===== src/rtl/tts_pkg.sv =====
// Shared types and sizing helpers for the truth-table scanner.
package tts_pkg;

  typedef enum logic [1:0] {
    IDLE,
    SCAN,
    DONE
  } state_t;

  localparam int SETTLE_W = 4;

  function automatic int idx_width(input int n_in);
    return n_in;
  endfunction

  function automatic int tbl_size(input int n_in);
    return 1 << n_in;
  endfunction

endpackage


===== src/rtl/tts_index_counter.sv =====
// Settle (hold) counter chained into the stimulus index counter; the index
// saturates at its terminal value instead of wrapping.
module tts_index_counter
  import tts_pkg::*;
#(
  parameter int IDX_W  = 3,
  parameter int SETTLE = 1
) (
  input  logic             clk,
  input  logic             rst,
  input  logic             clear,
  input  logic             enable,
  output logic [IDX_W-1:0] index,
  output logic             settle_tc,
  output logic             index_tc
);

  localparam logic [SETTLE_W-1:0] SETTLE_LAST = SETTLE_W'(SETTLE - 1);
  localparam logic [IDX_W-1:0]    INDEX_LAST  = {IDX_W{1'b1}};

  logic [SETTLE_W-1:0] settle;

  assign settle_tc = (settle == SETTLE_LAST);
  assign index_tc  = (index == INDEX_LAST);

  always_ff @(posedge clk or posedge rst) begin
    if (rst) begin
      settle <= '0;
      index  <= '0;
    end else if (clear) begin
      settle <= '0;
      index  <= '0;
    end else if (enable) begin
      if (settle_tc) begin
        settle <= '0;
        if (!index_tc) index <= index + 1'b1;
      end else begin
        settle <= settle + 1'b1;
      end
    end
  end

endmodule


===== src/rtl/truth_table_scanner.sv =====
// Walks every input combination of an external function, samples its output
// at the end of each hold and builds the maxterm mask and count.
module truth_table_scanner
  import tts_pkg::*;
#(
  parameter  int N_IN   = 3,
  parameter  int SETTLE = 1,
  localparam int IDX_W  = idx_width(N_IN),
  localparam int TBL    = tbl_size(N_IN)
) (
  input  logic             clk,
  input  logic             rst,
  input  logic             start,
  output logic [IDX_W-1:0] stim,
  input  logic             f_in,
  output logic             busy,
  output logic             done,
  output logic             result_valid,
  output logic [TBL-1:0]   maxterm_mask,
  output logic [N_IN:0]    maxterm_count,
  output logic             is_const0,
  output logic             is_const1
);

  state_t           state, state_next;
  logic [IDX_W-1:0] index;
  logic             settle_tc, index_tc;
  logic             accept, sample, last_sample;
  logic [N_IN:0]    count_next;

  assign accept      = (state == IDLE) && start;
  assign sample      = (state == SCAN) && settle_tc;
  assign last_sample = sample && index_tc;
  assign count_next  = maxterm_count + {{N_IN{1'b0}}, ~f_in};

  // Clearing in DONE returns stim to 0 as the block drops back to IDLE.
  tts_index_counter #(
    .IDX_W (IDX_W),
    .SETTLE(SETTLE)
  ) u_counter (
    .clk      (clk),
    .rst      (rst),
    .clear    (accept || (state == DONE)),
    .enable   (state == SCAN),
    .index    (index),
    .settle_tc(settle_tc),
    .index_tc (index_tc)
  );

  assign stim = index;

  always_ff @(posedge clk or posedge rst) begin
    if (rst) state <= IDLE;
    else     state <= state_next;
  end

  always_comb begin
    state_next = state;
    case (state)
      IDLE:    if (start) state_next = SCAN;
      SCAN:    if (last_sample) state_next = DONE;
      DONE:    state_next = IDLE;
      default: state_next = IDLE;
    endcase
  end

  always_ff @(posedge clk or posedge rst) begin
    if (rst) begin
      busy          <= 1'b0;
      done          <= 1'b0;
      result_valid  <= 1'b0;
      maxterm_mask  <= '0;
      maxterm_count <= '0;
      is_const0     <= 1'b0;
      is_const1     <= 1'b0;
    end else begin
      done <= 1'b0;
      if (accept) begin
        busy          <= 1'b1;
        result_valid  <= 1'b0;
        maxterm_mask  <= '0;
        maxterm_count <= '0;
        is_const0     <= 1'b0;
        is_const1     <= 1'b0;
      end
      if (sample) begin
        maxterm_mask[index] <= ~f_in;
        maxterm_count       <= count_next;
      end
      if (last_sample) begin
        busy         <= 1'b0;
        done         <= 1'b1;
        result_valid <= 1'b1;
        is_const0    <= (count_next == (N_IN + 1)'(TBL));
        is_const1    <= (count_next == '0);
      end
    end
  end

endmodule


===== config.mk =====
export PLATFORM = asap7
export DESIGN_NAME = truth_table_scanner
export DESIGN_NICKNAME = d
export VERILOG_FILES = /design/src/rtl/tts_pkg.sv /design/src/rtl/tts_index_counter.sv /design/src/rtl/truth_table_scanner.sv
export SDC_FILE = /design/constraint.sdc
export NUM_CORES = 1
export LEC_CHECK = 0
export BUFFER_PORTS_ARGS = -buffer_cell BUFx2_ASAP7_75t_R
export CAP_MARGIN = 20
export CORE_MARGIN = 1.2
export CORE_UTILIZATION = 61
export CORNER = TC
export DETAILED_ROUTE_END_ITERATION = 8
export GPL_ROUTABILITY_DRIVEN = 1
export PLACE_DENSITY = 0.95
export SLEW_MARGIN = 20
export SYNTH_ARGS = -nofsm -noshare
export SYNTH_HDL_FRONTEND = slang
export SYNTH_SLANG_ARGS = --single-unit
export TNS_END_PERCENT = 20

===== constraint.sdc =====
# times in ps, capacitances in fF
create_clock -name clk -period 540 [get_ports clk]
set_clock_uncertainty 5 [all_clocks]
set_input_delay 108 -clock clk [delete_from_list [all_inputs] [get_ports clk]]
set_output_delay 108 -clock clk [all_outputs]
set_load 5 [all_outputs]

==> results.yml, run 1 <==
yosys:
  synthAdderAreaFrac_pct: 0
  syn_avg_cell_area_sq_um: 0.137
  ys.flop_type: "DFFASRHQNx1"
  synth_compound_area_share_pct: 15.6
  syn-cell-area_sq_um: 20.8
  yosysTopAreaCell: "DFFASRHQNx1"
  synth.most_common_cell: "DFFASRHQNx1"
  syn-instance-count: 152
  synth_area_leaders: "DFFASRHQNx1 (47%), NOR2x1 (7.6%), AO21x1 (5.5%)"
  ys_ff_latch: 26
  yosysWarnings: 1
  netlist.area_leader.share_pct: 47.4
  synth_comb_area_leader: "simple AND/OR/NAND/NOR gates"
  synth-simple-area-share_pct: 26.6
  synthXorXnorAreaFrac_pct: 0.771
  async_reset_ff_share_pct: 100
  synth_seq_area_share_pct: 47.4
  synth_common_cells: "DFFASRHQNx1 (26), INVx1 (25), NOR2x1 (18)"
  synth.distinct_cells: 27
setup_path:
  crit_fanout: 10
  path_class: "flop to primary output"
  cp-start-kind: "flop"
  cp_slowest_stage_delay_ps: 99
  ff2ff_setup_slack_ps: 260
  crit_slowest_cell: "DFFASRHQNx1"
  arrival_ps: 235
  path_cells: "INVx1 -> BUFx2"
  end_kind: "primary output"
  worstPathRequired_ps: 427
route:
  postRouteAntennaNets: 0
  wl_per_cell_um: 1.65
  drt_iter0_drc: 28
  drc: 0
  vias: 1519
  via_per_inst: 6.36
  dr.pass1.iters: 3
  wirelength_um: 394
pwr:
  power.leakage_nw: 16.1
  power_density_nw_per_um2: 11700
  ir_drop_mv: 6.96
clock_tree:
  clk_latency_ps: 51
  cts_tree: "done"
  cts_setup_buffers: 0
  htree_levels: 1
  clock_sinks: 26
  cts_resized: 0
  cts_hold_buffers: 0
  cts_made_buffers: 3
  root_buffer: "BUFx2"
  cts.path.max_buffers: 2
  clkTransAtPathRegs_ps: 44
timing:
  finalHoldViolations: 0
  setup_viol: 0
  tns_ps: 0
  fmax_mhz: 2880
  rsz0062_at_grt: "no"
  fin_crit_sh_pct: 64.4
  relSlewSlack_pct: 32.0
  tightest_slew_ps: 218
  slew_violations: 0
  period_needed_ps: 348
global_route:
  grt_pass1_vias: 1379
  grt_max_degree: 27
  track_usage_pct: 7.14
  overflow: 0
  grt_pass1_wl_um: 621
final_layout:
  drive_gt1_share_pct: 24.4
  layout.nets: 202
  fin_cells: 239
  syn2layout_area_growth_pct: 18.2
  stdcell_area_sq_um: 24.6
  n_antenna_cell: 0
floorplan:
  die_area_sq_um: 67.9
  initial_core_util_pct: 63.5
  num_rows: 21
  die_h_um: 8.24
  io-pin-count: 24
  die_x_um: 8.24
  coreArea_sq_um: 32.8
place:
  dp_hpwl_um: 278
  place_area_sq_um: 24.2
  gp_congestion: 0.499
  placed_cells: 235
  port_buffers: 23
hold_path:
  hold_class: "flop to flop"
job:
  cap_viol_max_count: 0
outcome:
  outcome: "complete, no violations"
## cells in the final DEF (no fill, tap or decap), drive strengths merged, types with 4 or more instances in the layout
cell / synthesis / routed
DFFASRHQN: 26 / 26
NOR2: 18 / 18
OR3: 5 / 5
BUF: 7 / 27
AND5: 5 / 5
INV: 29 / 29
AND2: 5 / 5
AND4: 6 / 6
AND3: 6 / 6
OAI21: 4 / 4
TIEHI: 1 / 26
AO21: 14 / 14
OA211: 5 / 5
OA21: 4 / 4
OR4: 8 / 8
## worst max-delay path, delay by kind of cell, from the launching register on
kind / cells / cell delay, ps
flip-flops: 1 / 99
buffers and inverters: 2 / 84
## cell families (layout without fill, tap and decap cells)
logic type,after synthesis,in the layout
other,1,26
XOR/XNOR,1,1
flip-flops,26,26
AND/OR/NAND/NOR,57,57
AO/OA/AOI/OAI,31,31
buffers and inverters,36,56
## registers in the layout, indices dropped and copies added (netlist names), 2 cells and up
register	count
maxterm_mask	8
maxterm_count	4
u_counter.index	3
u_counter.settle	4
state	2
## layer usage
metal	GRT usage (%)	up-vias	part of all wire [%]	wire length, um
M2	13.5	814	32	127
M4	1.58	21	8.6	34
M7	0	-	0	0
M6	0	0	0	0
M1	-	580	-	-
M3	16.7	104	55	216
M5	2.72	0	4.1	16
## per-stage QoR
stage | hold WS, ps | utilization, % | total power [mW] | worst slack, ps
after floorplan | 50.2 | - | 0.237 | 286
after global placement | 52.2 | 73.8 | 0.256 | 241
after detailed placement | 52.0 | 73.8 | 0.259 | 234
after CTS | 50.0 | 75.0 | 0.287 | 196
after global routing | 52.4 | 75.0 | 0.297 | 189
final | 49.5 | 75.0 | 0.288 | 192
## path summary, 6_finish.rpt
check | from | to | depth (start not counted)
min in group asynchronous | rst | done | 2
max | u_counter.index[1] | stim[1] | 2
min | result_valid | result_valid | 1
max reg2reg | u_counter.settle[2] | maxterm_mask[4] | 4
max in group asynchronous | rst | maxterm_count[3] | 2
min reg2reg | result_valid | result_valid | 1
## power by group
group	internal [mW]	switching, mW	leakage, nW
Sequential	0.0787	0.0306	4.10
Combinational	0.0609	0.0889	11.6
Clock	0.0120	0.0170	0.443
## final cells by class
class | count | area [sq um]
multi-input combinational | 89 | 8.94
tie | 26 | 1.14
clock buffer | 4 | 0.394
tap | 42 | 1.22
sequential | 26 | 9.86
timing repair buffer | 23 | 1.68
inverter | 29 | 1.34
fill | 149 | 8.19
No activity file was read; power rests on OpenSTA's default activity.
==> run 2, diff against run 1 <==
--- a/config.mk
+++ b/config.mk
@@ -5,14 +5,15 @@
 export SDC_FILE = /design/constraint.sdc
 export NUM_CORES = 1
 export LEC_CHECK = 0
+export ABC_AREA = 1
 export BUFFER_PORTS_ARGS = -buffer_cell BUFx2_ASAP7_75t_R
 export CAP_MARGIN = 20
 export CORE_MARGIN = 1.2
-export CORE_UTILIZATION = 61
+export CORE_UTILIZATION = 52
 export CORNER = TC
 export DETAILED_ROUTE_END_ITERATION = 8
 export GPL_ROUTABILITY_DRIVEN = 1
-export PLACE_DENSITY = 0.95
+export PLACE_DENSITY = 0.86
 export SLEW_MARGIN = 20
 export SYNTH_ARGS = -nofsm -noshare
 export SYNTH_HDL_FRONTEND = slang
==> constraint.sdc (replaced) <==
# times in ps, capacitances in fF
create_clock -name clk -period 280 [get_ports clk]
set_clock_uncertainty 5 [all_clocks]
set_input_delay 56 -clock clk [delete_from_list [all_inputs] [get_ports clk]]
set_output_delay 56 -clock clk [all_outputs]
set_load 5 [all_outputs]
==> run 2 against run 1 <==
Register-to-register slack worse by 240 ps. Combinational power is 93% higher. Hold slack got worse by 30 ps. Sequential share of layout area shrank 3.8 points. Die area up 20%. Power is 77% higher. Via count fell by 2.2%. Setup slack worse by 180 ps. Global-route usage fell by 1.1 points. Area after synthesis grew 9.5%. First-iteration DRC count decreased by 29%. Final cell count grew 9.2%. Largest power group unchanged.
==> results.yml, run 2 <==
final_layout:
  n_antenna_cell: 0
  seq_area_sq_um: 9.86
  final_common_cell: "INVx1"
  drive_gt1_share_pct: 27.0
  layout_common_cells: "INVx1 (28), DFFASRHQNx1 (26), TIEHIx1 (26), BUFx2 (24)"
  layout.nets: 220
  largest_reg_flops: 8
  syn2layout_area_growth_pct: 19.2
  multi_input_area_sq_um: 10.6
  fin_cells: 261
  stdcell_area_sq_um: 27.1
  top_register: "maxterm_mask"
  n_fill_cell: 220
  top_regs: "maxterm_mask x8, maxterm_count x4, u_counter.settle x4"
floorplan:
  die_area_sq_um: 81.3
  coreArea_sq_um: 40.6
  num_rows: 23
  die_x_um: 9.02
  io-pin-count: 24
  die_h_um: 9.02
  initial_core_util_pct: 56.1
clock_tree:
  cts_made_buffers: 3
  htree_levels: 1
  cts.path.max_buffers: 2
  clk_latency_ps: 52
  cts_tree: "done"
  root_buffer: "BUFx2"
  clkTransAtPathRegs_ps: 48
  clock_sinks: 26
setup_path:
  cp_num_buf_inv: 2
  worstPathRequired_ps: 219
  rr_worst_depth: 6
  cp_slowest_stage_delay_ps: 95
  path_class: "flop to primary output"
  crit_fanout: 7
  arrival_ps: 209
  crit_slowest_cell: "DFFASRHQNx1"
  crit_family: "flip-flops"
  path_cells: "INVx2 -> BUFx3"
  worstReg2RegStart: "u_counter.settle[2]"
  rr_endpoint: "maxterm_count[3]"
  end_kind: "primary output"
  ff2ff_setup_slack_ps: 17
  cp-start-kind: "flop"
job:
  cap_viol_max_count: 0
global_route:
  overflow: 0
  grt_max_degree: 27
  grt_pass1_vias: 1421
  grt_pass1_wl_um: 621
  track_usage_pct: 6.01
yosys:
  synth-simple-area-share_pct: 27.0
  synthAdderAreaFrac_pct: 0
  syn_avg_cell_area_sq_um: 0.141
  ys.flop_type: "DFFASRHQNx1"
  ys_ff_latch: 26
  synth_compound_area_share_pct: 17.4
  syn-cell-area_sq_um: 22.8
  synth_seq_area_share_pct: 43.3
  async_reset_ff_share_pct: 100
  synth_common_cells: "INVx1 (28), DFFASRHQNx1 (26), NAND2x1 (11), NOR2x1 (11), OAI21x1 (11)"
  synth_comb_area_leader: "simple AND/OR/NAND/NOR gates"
  synth.most_common_cell: "INVx1"
  yosysTopAreaCell: "DFFASRHQNx1"
  synth_area_leaders: "DFFASRHQNx1 (43%), OAI21x1 (5.6%), INVx1 (5.4%)"
  syn-instance-count: 162
  netlist.area_leader.share_pct: 43.3
  synthXorXnorAreaFrac_pct: 2.11
  synth.distinct_cells: 25
  yosysWarnings: 1
pwr:
  p_int_mw: 0.260
  p_clk_share_pct: 9.2
  p_sw_share_pct: 49.0
  p_sw_mw: 0.251
  power.leakage_nw: 19.1
  power_density_nw_per_um2: 18800
  power_frac_comb_pct: 56.7
  power.share.sequential_pct: 34.1
  ir_drop_mv: 5.34
route:
  via_per_inst: 5.69
  m2_length_um: 144
  wirelength_um: 361
  wl_per_cell_um: 1.38
  m4_length_um: 34
  drt_iter0_drc: 20
  dr.pass1.iters: 3
  drc: 0
  vias: 1485
  postRouteAntennaNets: 0
  dr_wl_m3_um: 171
timing:
  fin_crit_sh_pct: 96.5
  setup_viol: 0
  tns_ps: 0
  fmax_mhz: 3700
  finalHoldViolations: 0
  rsz0062_at_grt: "no"
  setup_ws_ps: 9.67
  tightest_slew_ps: 89.4
  relSlewSlack_pct: 72.1
  worst_hold_slack_ps: 19.7
  period_needed_ps: 270
  slew_violations: 0
place:
  dp_slack_ps: 20.6
  port_buffers: 23
  place_area_sq_um: 26.7
  gp_congestion: 0.489
  placed_cells: 255
  dp_hpwl_um: 277
hold_path:
  hold_class: "primary input to async pin"
outcome:
  outcome: "complete, no violations"
run 2: changes by cell type in the layout (fill, tap and decap cells not counted), moves of 5 or more:
cell,delta
OR3x1,+5
OAI21x1,+7
NAND2x1,+8
BUFx3,+10
AO21x1,-7
OR4x1,-8
AND4x1,-6
NOR2x1,-7
OA211x2,-5
AOI21x1,+7
run 2: cell families after synthesis:
logic type                count (synthesis)
other                                     1
xor gates and xnor gates                  3
AOI/OAI and AO/OA                        34
DFF                                      26
buffers and inverters                    40
and+or+nand+nor                          58
run 2: routing by layer:
metal	part of all wire, %	vias up	track usage (%)
M7	0	-	0
M6	0	0	0
M5	3.0	0	1.89
M4	9.4	13	1.97
M3	47	80	11.1
M2	40	804	14.5
M1	-	588	-
run 2: cell type report:
class / count / area share, %
well taps: 46 / 4.94
inverters: 33 / 5.64
flip-flops and latches: 26 / 36.3
repair buffers: 31 / 8.86
clock inverters: 1 / 0.269
tie cells: 26 / 4.19
multi-input cells: 95 / 39.0
clock buffers: 3 / 0.806
run 2: worst min-delay path: cells and delay by family:
kind,cells,cell delay [ps]
buffers and inverters,3,62
run 2: worst max path at each step:
stage	from	end	slack [ps]	cells after the start
2_1_floorplan	u_counter.settle[0]	u_counter.index[0]	33	6
3_3_place_gp	u_counter.settle[1]	maxterm_count[3]	26	6
5_1_grt	u_counter.index[2]	stim[2]	1	2
3_5_place_dp	u_counter.settle[2]	maxterm_count[3]	21	6
4_1_cts	u_counter.index[0]	stim[0]	0.3	2
6_report	u_counter.index[2]	stim[2]	10	2
run 2: timing repair:
action	CTS	global route
gates resized for setup	0	2
hold buffers	0	0
setup buffers	0	2
endpoints found under the setup margin	0	3
run 2: per-stage QoR:
stage / utilization, % / total power [mW]
finish: 66.9 / 0.511
global placement: 65.7 / 0.458
CTS: 66.4 / 0.506
floorplan: - / 0.418
detailed placement: 65.7 / 0.461
global route: 66.9 / 0.534
run 2: power by group through the flow:
stage / Clock, mW / Combinational, mW / Sequential [mW]
after floorplan: 0 / 0.252 / 0.166
after global placement: 0 / 0.279 / 0.179
after detailed placement: 0 / 0.281 / 0.180
after CTS: 0.0479 / 0.282 / 0.176
after global routing: 0.0511 / 0.307 / 0.176
final: 0.0472 / 0.290 / 0.174
==> run 3, diff against run 2 <==
--- a/config.mk
+++ b/config.mk
@@ -9,11 +9,11 @@
 export BUFFER_PORTS_ARGS = -buffer_cell BUFx2_ASAP7_75t_R
 export CAP_MARGIN = 20
 export CORE_MARGIN = 1.2
-export CORE_UTILIZATION = 52
+export CORE_UTILIZATION = 50
 export CORNER = TC
 export DETAILED_ROUTE_END_ITERATION = 8
 export GPL_ROUTABILITY_DRIVEN = 1
-export PLACE_DENSITY = 0.86
+export PLACE_DENSITY = 0.79
 export SLEW_MARGIN = 20
 export SYNTH_ARGS = -nofsm -noshare
 export SYNTH_HDL_FRONTEND = slang
==> run 3 against run 2 <==
Wire length is 2.2% lower. Combinational power is 2% lower. Critical path depth is 4 higher. Via count is 0.54% lower. Highest routed layer unchanged. Clock power is 2% lower. Sequential cell count stayed put. Maximum frequency is 0.33% lower.
==> results.yml, run 3 (synthesis results as in run 2) <==
floorplan:
  die_h_um: 9.15
  num_rows: 24
  die_x_um: 9.15
  die_area_sq_um: 83.7
  coreArea_sq_um: 43.4
  initial_core_util_pct: 52.5
  io-pin-count: 24
final_layout:
  layout.nets: 218
  multi_input_area_sq_um: 10.6
  n_antenna_cell: 0
  layout_common_cells: "INVx1 (28), DFFASRHQNx1 (26), TIEHIx1 (26), BUFx2 (25)"
  n_fill_cell: 253
  seq_area_sq_um: 9.86
  largest_reg_flops: 8
  drive_gt1_share_pct: 26.3
  syn2layout_area_growth_pct: 18.8
  final_common_cell: "INVx1"
  top_regs: "maxterm_mask x8, maxterm_count x4, u_counter.settle x4"
  top_register: "maxterm_mask"
setup_path:
  crit_fanout: 15
  path_class: "flop to flop"
  rr_worst_depth: 6
  end_kind: "flop"
  worstPathRequired_ps: 310
  cp-start-kind: "flop"
  arrival_ps: 301
route:
  via_per_inst: 5.66
  postRouteAntennaNets: 0
  dr.pass1.iters: 2
  m2_length_um: 147
  drt_iter0_drc: 28
  m4_length_um: 18
  wirelength_um: 353
  wl_per_cell_um: 1.35
  dr_wl_m3_um: 174
  drc: 0
  vias: 1477
timing:
  setup_ws_ps: 8.76
  slew_violations: 0
  tightest_slew_ps: 90.0
  rsz0062_at_grt: "yes"
  fmax_mhz: 3690
  relSlewSlack_pct: 71.9
  fin_crit_sh_pct: 96.9
  finalHoldViolations: 0
  period_needed_ps: 271
  setup_viol: 0
clock_tree:
  cts.path.max_buffers: 2
  clock_sinks: 26
  htree_levels: 1
  clkTransAtPathRegs_ps: 45
  cts_made_buffers: 3
  root_buffer: "BUFx2"
  cts_tree: "done"
  clk_latency_ps: 51
place:
  dp_hpwl_um: 271
  port_buffers: 23
  gp_congestion: 0.492
  dp_slack_ps: 10.8
outcome:
  outcome: "complete, no violations"
job:
  cap_viol_max_count: 0
global_route:
  grt_max_degree: 27
  track_usage_pct: 5.46
  grt_pass1_vias: 1402
  grt_pass1_wl_um: 621
  overflow: 0
pwr:
  finalPower_mw: 0.503
  ir_drop_mv: 3.38
  power_density_nw_per_um2: 18600
  power.leakage_nw: 18.9
hold_path:
  hold_class: "primary input to async pin"
run 3: worst max-delay path, stage by stage, from the launching register on:
cell	delay, ps
DFFASRHQNx1	86
NAND2x2	28
NOR2x2	23
NAND2x2	48
BUFx4f	38
NAND3x1	13
OAI21x1	9
run 3: through the flow:
step           setup TNS [ps]  cell area [sq um]  utilization, %  instances  hold slack, ps
2_1_floorplan               0               23.9               -        187            55.7
3_3_place_gp                0               26.6            61.4        256            58.2
3_5_place_dp                0               26.6            61.4        256            58.7
4_1_cts                     0               26.9            62.0        260            22.3
5_1_grt                 -4.56               27.0            62.3        261            21.5
6_report                    0               27.0            62.3        261            21.9
run 3: cell type report:
class,count,area share (%)
inverters,33,5.66
repair buffers,29,8.30
clock inverters,1,0.270
clock buffers,3,0.809
multi-input cells,95,39.1
flip-flops and latches,26,36.4
well taps,48,5.18
tie cells,26,4.20
run 3: power by group:
group | switching (mW) | leakage, nW | internal (mW)
Combinational | 0.181 | 14.5 | 0.101
Sequential | 0.0332 | 4.12 | 0.141
Clock | 0.0337 | 0.281 | 0.0127
run 3: path summary, 6_finish.rpt:
path / to / slack (ps) / start
max in group asynchronous: u_counter.index[2] / 222 / rst
worst max-delay path: maxterm_count[3] / 9 / u_counter.settle[1]
worst min-delay path: result_valid / 22 / rst
worst min register to register: maxterm_count[2] / 57 / maxterm_count[2]
worst max register to register: maxterm_count[3] / 9 / u_counter.settle[1]
min in group clk: u_counter.index[2] / 32 / start
run 3: layer usage:
layer	part of all wire (%)	up-vias	track usage [%]
M7	0	-	0
M6	0	0	0
M5	3.7	0	1.93
M4	5.1	21	1.09
M3	49	61	10.8
M2	42	811	12.6
M1	-	584	-
run 3: timing repair:
| action | in CTS | in global routing |
|---|---|---|
| hold buffers | 0 | 0 |
| resized for setup | 0 | 2 |
| setup buffers | 0 | 1 |
| endpoints found under the setup margin | 0 | 5 |
